## src/rtl/vga_scan_ctrl.sv

```systemverilog
// rtl/vga_scan_ctrl.sv - VGA raster timing generator with latency-aligned, blanked pixel output stage
module vga_scan_ctrl #(
    parameter int   H_VIS       = 640,
    parameter int   H_FP        = 16,
    parameter int   H_SYNC      = 96,
    parameter int   H_BP        = 48,
    parameter int   V_VIS       = 480,
    parameter int   V_FP        = 10,
    parameter int   V_SYNC      = 2,
    parameter int   V_BP        = 33,
    parameter logic SYNC_POL    = 1'b0,
    parameter int   PIX_LATENCY = 1
) (
    input  logic        vga_clk,
    input  logic        vga_rst,
    input  logic [11:0] pixel_data,
    output logic [9:0]  x_pos,
    output logic [9:0]  y_pos,
    output logic [3:0]  vga_r,
    output logic [3:0]  vga_g,
    output logic [3:0]  vga_b,
    output logic        vga_hs,
    output logic        vga_vs,
    output logic        frame_start,
    output logic        line_start
);

    localparam int H_TOTAL = H_VIS + H_FP + H_SYNC + H_BP;
    localparam int V_TOTAL = V_VIS + V_FP + V_SYNC + V_BP;

    // All raster comparisons are 10-bit unsigned; totals must stay within 1024.
    localparam logic [9:0] L_H_LAST = 10'(H_TOTAL - 1);
    localparam logic [9:0] L_V_LAST = 10'(V_TOTAL - 1);
    localparam logic [9:0] L_H_VIS  = 10'(H_VIS);
    localparam logic [9:0] L_V_VIS  = 10'(V_VIS);
    localparam logic [9:0] L_HS_BEG = 10'(H_VIS + H_FP);
    localparam logic [9:0] L_HS_END = 10'(H_VIS + H_FP + H_SYNC);
    localparam logic [9:0] L_VS_BEG = 10'(V_VIS + V_FP);
    localparam logic [9:0] L_VS_END = 10'(V_VIS + V_FP + V_SYNC);

    logic [9:0]             r_h_cnt;
    logic [9:0]             r_v_cnt;
    logic                   w_active0;
    logic                   w_hs0;
    logic                   w_vs0;
    logic [PIX_LATENCY-1:0] r_active_pipe;
    logic [PIX_LATENCY-1:0] r_hs_pipe;
    logic [PIX_LATENCY-1:0] r_vs_pipe;
    logic                   w_active_d;
    logic                   w_hs_d;
    logic                   w_vs_d;
    logic [11:0]            r_rgb;
    logic                   r_hs;
    logic                   r_vs;

    // Raster counters: h wraps every line, v advances on the h wrap and wraps per frame
    always_ff @(posedge vga_clk) begin
        if (vga_rst) begin
            r_h_cnt <= '0;
            r_v_cnt <= '0;
        end else if (r_h_cnt == L_H_LAST) begin
            r_h_cnt <= '0;
            if (r_v_cnt == L_V_LAST) begin
                r_v_cnt <= '0;
            end else begin
                r_v_cnt <= r_v_cnt + 10'd1;
            end
        end else begin
            r_h_cnt <= r_h_cnt + 10'd1;
        end
    end

    // Stage-0 decode, aligned with the coordinates handed to the renderer
    assign w_active0 = (r_h_cnt < L_H_VIS) && (r_v_cnt < L_V_VIS);
    assign w_hs0     = (r_h_cnt >= L_HS_BEG) && (r_h_cnt < L_HS_END);
    assign w_vs0     = (r_v_cnt >= L_VS_BEG) && (r_v_cnt < L_VS_END);

    // Delay line matching the renderer latency; reset flushes it to inactive
    generate
        if (PIX_LATENCY == 1) begin : g_lat1
            always_ff @(posedge vga_clk) begin
                if (vga_rst) begin
                    r_active_pipe <= '0;
                    r_hs_pipe     <= '0;
                    r_vs_pipe     <= '0;
                end else begin
                    r_active_pipe <= w_active0;
                    r_hs_pipe     <= w_hs0;
                    r_vs_pipe     <= w_vs0;
                end
            end
        end else begin : g_latn
            always_ff @(posedge vga_clk) begin
                if (vga_rst) begin
                    r_active_pipe <= '0;
                    r_hs_pipe     <= '0;
                    r_vs_pipe     <= '0;
                end else begin
                    r_active_pipe <= {r_active_pipe[PIX_LATENCY-2:0], w_active0};
                    r_hs_pipe     <= {r_hs_pipe[PIX_LATENCY-2:0], w_hs0};
                    r_vs_pipe     <= {r_vs_pipe[PIX_LATENCY-2:0], w_vs0};
                end
            end
        end
    endgenerate

    assign w_active_d = r_active_pipe[PIX_LATENCY-1];
    assign w_hs_d     = r_hs_pipe[PIX_LATENCY-1];
    assign w_vs_d     = r_vs_pipe[PIX_LATENCY-1];

    // Pin register: colour gated by blanking, syncs mapped to the board polarity
    always_ff @(posedge vga_clk) begin
        if (vga_rst) begin
            r_rgb <= '0;
            r_hs  <= ~SYNC_POL;
            r_vs  <= ~SYNC_POL;
        end else begin
            r_rgb <= w_active_d ? pixel_data : 12'h000;
            r_hs  <= w_hs_d ? SYNC_POL : ~SYNC_POL;
            r_vs  <= w_vs_d ? SYNC_POL : ~SYNC_POL;
        end
    end

    assign x_pos       = r_h_cnt;
    assign y_pos       = r_v_cnt;
    assign vga_b       = r_rgb[11:8];
    assign vga_g       = r_rgb[7:4];
    assign vga_r       = r_rgb[3:0];
    assign vga_hs      = r_hs;
    assign vga_vs      = r_vs;
    assign frame_start = (r_h_cnt == 10'd0) && (r_v_cnt == 10'd0) && !vga_rst;
    assign line_start  = (r_h_cnt == 10'd0) && !vga_rst;

endmodule

```

## config.mk

```make
export PLATFORM = ihp-sg13g2
export DESIGN_NAME = vga_scan_ctrl
export DESIGN_NICKNAME = d
export VERILOG_FILES = /design/src/rtl/vga_scan_ctrl.sv
export SDC_FILE = /design/constraint.sdc
export NUM_CORES = 1
export LEC_CHECK = 0
export ABC_AREA = 1
export BUFFER_PORTS_ARGS = -buffer_cell sg13g2_buf_4
export CORE_UTILIZATION = 37
export DETAILED_ROUTE_END_ITERATION = 8
export PLACE_DENSITY_LB_ADDON = 0.2
export SETUP_SLACK_MARGIN = 0.3
export SYNTH_ARGS = -nofsm -noshare
export SYNTH_HDL_FRONTEND = slang
export SYNTH_SLANG_ARGS = --single-unit
```

## constraint.sdc

```tcl
create_clock -name vga_clk -period 1.3 [get_ports vga_clk]
set_input_delay 0.26 -clock vga_clk [delete_from_list [all_inputs] [get_ports vga_clk]]
set_output_delay 0.26 -clock vga_clk [all_outputs]
set_load 0.01 [all_outputs]
```

==> impl_metrics.csv, run 1 <==
group,metric,value,unit
status,outcome,"finished clean",
sta,finalCriticalPeriod,1230,ps
die,die_h,125,um
die,nWellTaps,0,
global_route,grt_pass1_vias,1561,
global_route,grt_pass1_wl,9930,um
detailed_routing,drt-metal2-wl,3550,um
clock_network,cts_made_buffers,9,
setup_path,critPathMaxStageDelay,200,ps
synthesis,synth_cells,176,
power,power,2.26,mW
sta,slew_violations,0,
sta,clock_skew,11.6,ps
sta,worst_pin_slew,184,ps
cells_and_area,syn_to_final_growth,58.8,%
power,power_frac_comb,5.4,%
synthesis,yosys.area.top_type_share,60.6,%
sta,drv_fanout,0,
synthesis,synth.avg_cell_area,17.0,sq um
die,die_w,125,um
sta,finalHoldViolCount,0,
placement,dp_hpwl,4450,um
synthesis,synthMuxAreaShare,0,%
setup_path,rr_worst_depth,14,
synthesis,ys_seq_elements,37,
setup_path,slowest_stage,"dfrbpq_2",
synthesis,yosysTopAreaCell,"dfrbpq_1",
clock_network,clk_pin_slew,50,ps
sta,setup_viol,0,
clock_network,cts_tree,"built",
setup_path,worstPathRequired,1040,ps
placement,port_buffers,49,
detailed_routing,drcViolationCount,0,
sta,max_freq,812,MHz
detailed_routing,wl_per_cell,20.8,um
setup_path,critPathArrivalTime,970,ps
power,p_sw,0.340,mW
power,p_clk_share,25.4,%
sta,finalCritPeriodShare,94.7,%
clock_network,clock_latency,230,ps
synthesis,syn-cell-area,2990,sq um
clock_network,ctsLongestPathBuffers,2,
cells_and_area,num_antenna_cells,0,
detailed_routing,via_per_inst,4.94,
power,swShare,15.1,%
placement,gp_congestion,0.474,
clock_network,h-tree-depth,3,
synthesis,yosys.area_share.xor_xnor,1.94,%
cells_and_area,layout-drive-gt1-share,39.7,%
power,ir_worst_vdd,3.31,mV
sta,tns,0,ps
die,initial_core_util,38.5,%
setup_path,cp-endpoint,"frame_start",
synthesis,synth_simple_gate_area_share,28.1,%
power,p_int,1.92,mW
synthesis,synth_comb_area_leader,"simple AND/OR/NAND/NOR gates",
synthesis,yosysWarnings,1,
detailed_routing,top_layer,"Metal4",
setup_path,r2r_end,"y_pos[0]$_SDFFE_PP0P_",
clock_network,clockRootBuffer,"buf_4",
power,powerDensity,475,nW/um^2
clock_network,clock_sinks,37,
detailed_routing,drt_first_pass_iters,5,
global_route,track_usage,5.91,%
global_route,grt_max_degree,9,
placement,dp_slack,120,ps
synthesis,seq_area_frac_synth,60.6,%
power,p_leak,220,nW
synthesis,ys_types,24,
min_path,hold_class,"primary input to flip-flop",
cells_and_area,nNetsFinal,326,
global_route,gr-total-overflow,0,
sta,setup_slack,69.2,ps
die,fp-row-count,23,
detailed_routing,wl_metal4,205,um
sta,slew_headroom,92.7,%
die,ios,50,
synthesis,yosys-top-cells-area,"dfrbpq_1, nand2_1, nor2_1, nor2b_1, a21oi_1",
detailed_routing,num_vias,1566,
setup_path,worstSetupStartpoint,"x_pos[8]$_SDFF_PP0_",
setup_path,crit_fanout,5,
detailed_routing,drt_iter0_markers,107,
setup_path,worstPathCellList,"buf_8, nor2_2, nand3_1, nor3_2, buf_4",
power,power_frac_seq,69.2,%
sta,rsz0062_at_grt,"true",
setup_path,setup.worst_path.start_class,"flip-flop",
synthesis,synth_compound_gate_area_share,4.85,%
detailed_routing,routed_wl,6600,um
setup_path,r2r_slack,90,ps
setup_path,regToRegStartpoint,"y_pos[6]$_SDFFE_PP0P_",
die,die_area,15600,sq um
setup_path,endpoint_kind,"output pin",
detailed_routing,ant_nets,0,
clock_network,hold_buffers,0,
job,cap_violations,0,
sta,timing.hold.ws,180,ps
die,core_area,7760,sq um
global_route,antenna_found_initial,0,
setup_path,worst-setup-path-type,"flip-flop to output pin",
detailed_routing,wl_metal3,2850,um
==> routing by layer <==
layer   track usage, %  vias to the layer above
Metal1               -                      838
Metal2            15.4                      682
Metal3            9.04                       46
Metal4               0                        0
Metal5               0                        -
==> registers in the layout (all words and copies together), names as in the netlist <==
register,flops
r_active_pipe,1
r_hs_pipe,1
r_rgb,12
r_vs_pipe,1
vga_hs,1
vga_vs,1
x_pos,10
y_pos,10
==> layout by cell type, fill, tap and decap left out, types with 9 or more instances in the layout <==
cell type,Yosys,final
buf_4,0,59
tiehi,1,37
buf_1,2,32
nand2_1,26,21
dfrbpq_1,37,20
dfrbpq_2,0,17
nor2b_1,16,16
nor2_1,24,15
inv_1,15,15
nor2_2,1,10
nand3_1,9,9
==> kinds of logic after synthesis <==
family	after synthesis
AND/OR/NAND/NOR	99
AO/OA/AOI/OAI	16
other	1
buffers and inverters	19
flip-flops	37
XOR/XNOR	4
==> synthesized netlist by cell type <==
| library cell | instances |
|---|---|
| nor2b_2 | 1 |
| dfrbpq_1 | 37 |
| o21ai_1 | 2 |
| nor2_2 | 1 |
| nand3_1 | 9 |
| nand3b_1 | 2 |
| nand2_1 | 26 |
| nand2b_1 | 2 |
| nor3_1 | 7 |
| nand4_1 | 3 |
| nor2b_1 | 16 |
| inv_1 | 15 |
| a21oi_1 | 14 |
| xnor2_1 | 2 |
| xor2_1 | 2 |
| inv_2 | 1 |
| buf_1 | 2 |
| nor4_1 | 4 |
| and3_1 | 1 |
| nor2_1 | 24 |
| buf_8 | 1 |
| nand2_2 | 2 |
| tiehi | 1 |
| and2_1 | 1 |
==> power groups by stage <==
stage,clock network (mW),registers [mW],logic (mW)
4_1_cts,0.598,1.56,0.113
3_5_place_dp,0,1.58,0.110
6_report,0.574,1.56,0.122
3_3_place_gp,0,1.58,0.109
2_1_floorplan,0,1.58,0.0420
5_1_grt,0.645,1.56,0.134
==> through the flow <==
step	util (%)	std cells	cell area, sq um
2_1_floorplan	-	212	3260
3_3_place_gp	51.6	266	4000
3_5_place_dp	51.6	266	4000
4_1_cts	57.4	304	4460
5_1_grt	61.2	317	4750
6_report	61.2	317	4750
==> worst min-delay path by stage <==
stage,from,to,depth (start not counted)
3_5_place_dp,r_hs_pipe$_SDFF_PP0_,vga_hs$_SDFF_PP1_,1
2_1_floorplan,r_hs_pipe$_SDFF_PP0_,vga_hs$_SDFF_PP1_,1
6_report,vga_rst,y_pos[5]$_SDFFE_PP0P_,2
3_3_place_gp,r_vs_pipe$_SDFF_PP0_,vga_vs$_SDFF_PP1_,1
5_1_grt,pixel_data[4],r_rgb[4]$_SDFF_PP0_,2
4_1_cts,pixel_data[9],r_rgb[9]$_SDFF_PP0_,2
==> area by class of cell <==
class,instances,area (sq um)
fillers,415,3010
flip-flops and latches,37,1840
multi-input cells,119,1190
repair buffers,92,1170
tie cells,37,269
clock buffers,13,160
inverters,16,98.0
clock inverters,3,16.3
==> critical path: cells and delay by family, from the launching register on <==
family        cells  cell delay [ps]
buf+inv           2              200
simple gates      3              340
flops             1              200
==> repair_timing <==
action	4_1_cts	5_1_grt
pin swaps	6	11
endpoints found under the setup margin	20	20
gates cloned	0	0
resized for setup	32	39
setup buffers	22	13
Note: power is estimated with default switching activity, not from simulation.
==> run 2: changes to the inputs <==
--- a/config.mk
+++ b/config.mk
@@ -6,9 +6,9 @@
 export NUM_CORES = 1
 export LEC_CHECK = 0
 export ABC_AREA = 1
-export BUFFER_PORTS_ARGS = -buffer_cell sg13g2_buf_4
 export CORE_UTILIZATION = 37
 export DETAILED_ROUTE_END_ITERATION = 8
+export DONT_BUFFER_PORTS = 1
 export PLACE_DENSITY_LB_ADDON = 0.2
 export SETUP_SLACK_MARGIN = 0.3
 export SYNTH_ARGS = -nofsm -noshare
==> impl_metrics.csv, run 2 (synthesized netlist as in run 1, its figures left out) <==
group,metric,value,unit
die,fp-row-count,23,
clock_network,clk_pin_slew,40,ps
clock_network,clockRootBuffer,"buf_4",
placement,gp_congestion,0.479,
die,die_w,125,um
detailed_routing,routed_wl,5720,um
sta,setup_viol,0,
sta,worst_pin_slew,239,ps
sta,rsz0062_at_grt,"true",
setup_path,endpoint_kind,"output pin",
setup_path,crit_fanout,5,
status,outcome,"finished clean",
setup_path,worst-setup-path-type,"flip-flop to output pin",
detailed_routing,drcViolationCount,0,
global_route,antenna_found_initial,0,
sta,slew_violations,0,
cells_and_area,layout_common_cells,"tiehi, dfrbpq_1, nand2_1",
detailed_routing,drt_first_pass_iters,4,
cells_and_area,nNetsFinal,261,
setup_path,regToRegStartpoint,"x_pos[5]$_SDFF_PP0_",
detailed_routing,wl_per_cell,23.1,um
sta,slew_headroom,90.5,%
sta,finalCriticalPeriod,1160,ps
setup_path,r2r_slack,240,ps
cells_and_area,num_antenna_cells,0,
die,die_area,15600,sq um
global_route,gr-total-overflow,0,
detailed_routing,drt_iter0_markers,39,
global_route,metal3_usage,9.08,%
sta,drv_fanout,0,
detailed_routing,via_per_inst,5.24,
global_route,metal4_usage,0,%
clock_network,cts_made_buffers,9,
detailed_routing,num_vias,1300,
sta,finalHoldViolCount,0,
setup_path,r2r_end,"y_pos[2]$_SDFFE_PP0P_",
cells_and_area,final_core_util,48.5,%
global_route,grt_pass1_vias,1301,
clock_network,ctsLongestPathBuffers,2,
cells_and_area,layout-drive-gt1-share,22.6,%
die,initial_core_util,38.5,%
min_path,worstHoldStart,"vga_rst",
global_route,grt_use_metal2,12.7,%
min_path,hold_depth,1,
clock_network,h-tree-depth,3,
sta,tns,0,ps
min_path,hold_class,"primary input to flip-flop",
die,ios,50,
cells_and_area,largest_register,"r_rgb",
setup_path,setup.worst_path.start_class,"flip-flop",
power,power,2.15,mW
placement,dp_hpwl,4310,um
power,ir_worst_vdd,3.22,mV
min_path,min_to,"y_pos[3]$_SDFFE_PP0P_",
clock_network,hold_buffers,0,
sta,clock_skew,5.04,ps
clock_network,cts_tree,"built",
cells_and_area,largest_reg_flops,12,
global_route,grt_busiest_layer,"Metal2",
clock_network,clock_sinks,37,
die,core_area,7760,sq um
sta,max_freq,865,MHz
global_route,track_usage,5.35,%
cells_and_area,final_common_cell,"tiehi",
global_route,grt_pass1_wl,8650,um
power,p_leak,265,nW
die,die_h,125,um
power,powerDensity,572,nW/um^2
cells_and_area,syn_to_final_growth,25.8,%
detailed_routing,ant_nets,0,
setup_path,worstPathRequired,1040,ps
die,nWellTaps,0,
placement,port_buffers,0,
global_route,grt_max_degree,12,
sta,finalCritPeriodShare,89.0,%
setup_path,rr_worst_depth,8,
clock_network,clock_latency,230,ps
setup_path,critPathArrivalTime,900,ps
job,cap_violations,0,
## run 2: repair_timing
| item | CTS | global route |
|---|---|---|
| setup endpoints to repair | 20 | 20 |
| hold endpoints to repair | 0 | 0 |
| setup buffers | 4 | 12 |
| pin swaps | 5 | 9 |
| resized for setup | 22 | 21 |
## run 2: report_power, final
part / total (mW) / switching [mW] / internal [mW]
clock network: 0.525 / 0.265 / 0.260
registers: 1.57 / 0.0131 / 1.55
logic: 0.0578 / 0.0329 / 0.0249
## run 2: per-stage QoR
step | setup slack, ps | hold WS (ps) | std cells | instance area [sq um]
after floorplan | 296 | 231 | 212 | 3260
after global placement | 167 | 234 | 220 | 3300
after detailed placement | 169 | 239 | 220 | 3300
after CTS | 109 | 73.5 | 236 | 3580
after global routing | 16.3 | 52.8 | 248 | 3760
final | 143 | 78.3 | 248 | 3760
## run 2: worst max-delay path, cell delays in order (launching register included)
cell and delay [ps]:
dfrbpq_2 230, nor4_2 160, nand3_1 130, nor3_2 150
## run 2: worst max-delay path by stage
stage                           from                    end  depth (start not counted)
2_1_floorplan                vga_rst             line_start                          4
3_3_place_gp   y_pos[0]$_SDFFE_PP0P_  y_pos[9]$_SDFFE_PP0P_                          7
3_5_place_dp     x_pos[1]$_SDFF_PP0_  y_pos[7]$_SDFFE_PP0P_                          8
4_1_cts          x_pos[7]$_SDFF_PP0_            frame_start                          4
5_1_grt        y_pos[9]$_SDFFE_PP0P_            frame_start                          3
6_report       y_pos[9]$_SDFFE_PP0P_            frame_start                          3
## run 2: metal layers
layer / vias to the layer above / routed length, um
Metal1: 706 / -
Metal2: 587 / 2880
Metal3: 7 / 2820
Metal4: 0 / 22
Metal5: - / 0
## run 2: final cells by class
type / count / area [sq um]
multi-input combinational: 119 / 1130
sequential: 37 / 1830
inverter: 16 / 96.2
fill: 466 / 4000
clock buffer: 9 / 131
clock inverter: 3 / 16.3
tie: 37 / 269
timing repair buffer: 27 / 285
==> run 3: changes to the inputs <==
--- a/config.mk
+++ b/config.mk
@@ -6,11 +6,12 @@
 export NUM_CORES = 1
 export LEC_CHECK = 0
 export ABC_AREA = 1
+export CORE_MARGIN = 20
 export CORE_UTILIZATION = 37
 export DETAILED_ROUTE_END_ITERATION = 8
 export DONT_BUFFER_PORTS = 1
 export PLACE_DENSITY_LB_ADDON = 0.2
-export SETUP_SLACK_MARGIN = 0.3
+export RECOVER_POWER = 50
 export SYNTH_ARGS = -nofsm -noshare
 export SYNTH_HDL_FRONTEND = slang
 export SYNTH_SLANG_ARGS = --single-unit
==> impl_metrics.csv, run 3 (synthesized netlist as in run 1, its figures left out) <==
group,metric,value,unit
die,die_h,130,um
power,power,2.13,mW
placement,port_buffers,0,
global_route,grt_pass1_vias,1216,
die,die_area,16900,sq um
sta,rsz0062_at_grt,"true",
sta,finalHoldViolCount,0,
cells_and_area,layout_common_cells,"tiehi, dfrbpq_1, nand2_1",
cells_and_area,final_core_util,44.5,%
setup_path,r2r_slack,190,ps
global_route,grt_max_degree,12,
global_route,track_usage,4.67,%
sta,setup_viol,0,
setup_path,crit_fanout,5,
power,p_clk_share,24.1,%
clock_network,hold_buffers,0,
detailed_routing,drt_first_pass_iters,4,
clock_network,h-tree-depth,3,
power,powerDensity,617,nW/um^2
power,p_leak,280,nW
power,p_sw,0.296,mW
detailed_routing,drt_iter0_markers,38,
die,ios,50,
placement,dp.cells,218,
sta,finalCriticalPeriod,1210,ps
cells_and_area,nNetsFinal,244,
placement,gp_congestion,0.516,
sta,drv_fanout,0,
clock_network,clockRootBuffer,"buf_4",
detailed_routing,wl_per_cell,23.3,um
placement,dp_hpwl,4280,um
detailed_routing,via_per_inst,5.17,
sta,slew_violations,0,
clock_network,clock_latency,220,ps
sta,worst_pin_slew,214,ps
power,power_frac_comb,2.3,%
detailed_routing,ant_nets,0,
cells_and_area,layout-drive-gt1-share,9.09,%
power,swShare,13.9,%
sta,slew_headroom,91.5,%
die,fp-row-count,23,
setup_path,endpoint_kind,"output pin",
placement,post_dp_cell_area,3280,sq um
global_route,grt_pass1_wl,8430,um
cells_and_area,largest_reg_flops,12,
status,outcome,"finished clean",
cells_and_area,largest_register,"r_rgb",
detailed_routing,routed_wl,5390,um
cells_and_area,final_common_cell,"tiehi",
die,initial_core_util,38.5,%
job,cap_violations,0,
power,power_frac_seq,73.6,%
clock_network,clock_sinks,37,
setup_path,worstPathRequired,1040,ps
cells_and_area,design_area,3450,sq um
clock_network,cts_made_buffers,9,
sta,setup_slack,93.8,ps
setup_path,worst-setup-path-type,"flip-flop to output pin",
clock_network,cts_tree,"built",
sta,max_freq,829,MHz
clock_network,clk_pin_slew,40,ps
global_route,antenna_found_initial,0,
sta,finalCritPeriodShare,92.8,%
cells_and_area,fin_cells,231,
power,ir_worst_vdd,12.6,mV
clock_network,ctsLongestPathBuffers,2,
die,nWellTaps,0,
sta,tns,0,ps
cells_and_area,syn_to_final_growth,15.4,%
detailed_routing,drcViolationCount,0,
cells_and_area,num_antenna_cells,0,
placement,dp_slack,124,ps
setup_path,critPathArrivalTime,950,ps
sta,timing.hold.ws,84.0,ps
detailed_routing,num_vias,1194,
sta,clock_skew,5.14,ps
die,core_area,7760,sq um
global_route,gr-total-overflow,0,
setup_path,setup.worst_path.start_class,"flip-flop",
power,p_int,1.83,mW
die,die_w,130,um
min_path,hold_class,"primary input to flip-flop",
-- run 3: worst paths after layout --
kind                                           start                    end  cells past startpoint
worst max-delay path             x_pos[3]$_SDFF_PP0_             line_start                      3
worst min-delay path                         vga_rst  y_pos[5]$_SDFFE_PP0P_                      1
worst max register to register   x_pos[0]$_SDFF_PP0_  y_pos[8]$_SDFFE_PP0P_                      7
worst min register to register  r_hs_pipe$_SDFF_PP0_      vga_hs$_SDFF_PP1_                      1
-- run 3: area by class of cell --
class	count	area [sq um]
clock buffer	9	131
clock inverter	3	16.3
fill	476	4310
inverter	16	88.9
multi-input combinational	119	1050
sequential	37	1820
tie	37	269
timing repair buffer	10	74.4
-- run 3: worst max-delay path: stages, from the launching register on --
cell and delay, ps:
dfrbpq_2 220, nor4_1 160, nand3_1 180, nor2_1 170
-- run 3: per-layer routing --
| layer | part of all wire (%) | wire length [um] | global-route usage [%] | vias up |
|---|---|---|---|---|
| Metal5 | 0 | 0 | 0 | - |
| Metal4 | 1.3 | 68 | 0 | 0 |
| Metal3 | 46 | 2480 | 7.32 | 19 |
| Metal2 | 53 | 2840 | 12.0 | 501 |
| Metal1 | - | - | - | 674 |
-- run 3: what timing repair did --
item,CTS,global route
pin swaps,0,2
gates resized for setup,1,6
setup endpoints to repair,1,4
setup buffers,0,1
-- run 3: power groups by stage --
stage	sequential [mW]	clock (mW)	combinational, mW
floorplan	1.58	0	0.0416
global placement	1.58	0	0.0476
detailed placement	1.58	0	0.0479
finish	1.57	0.513	0.0491
global route	1.57	0.577	0.0565
CTS	1.56	0.538	0.0487
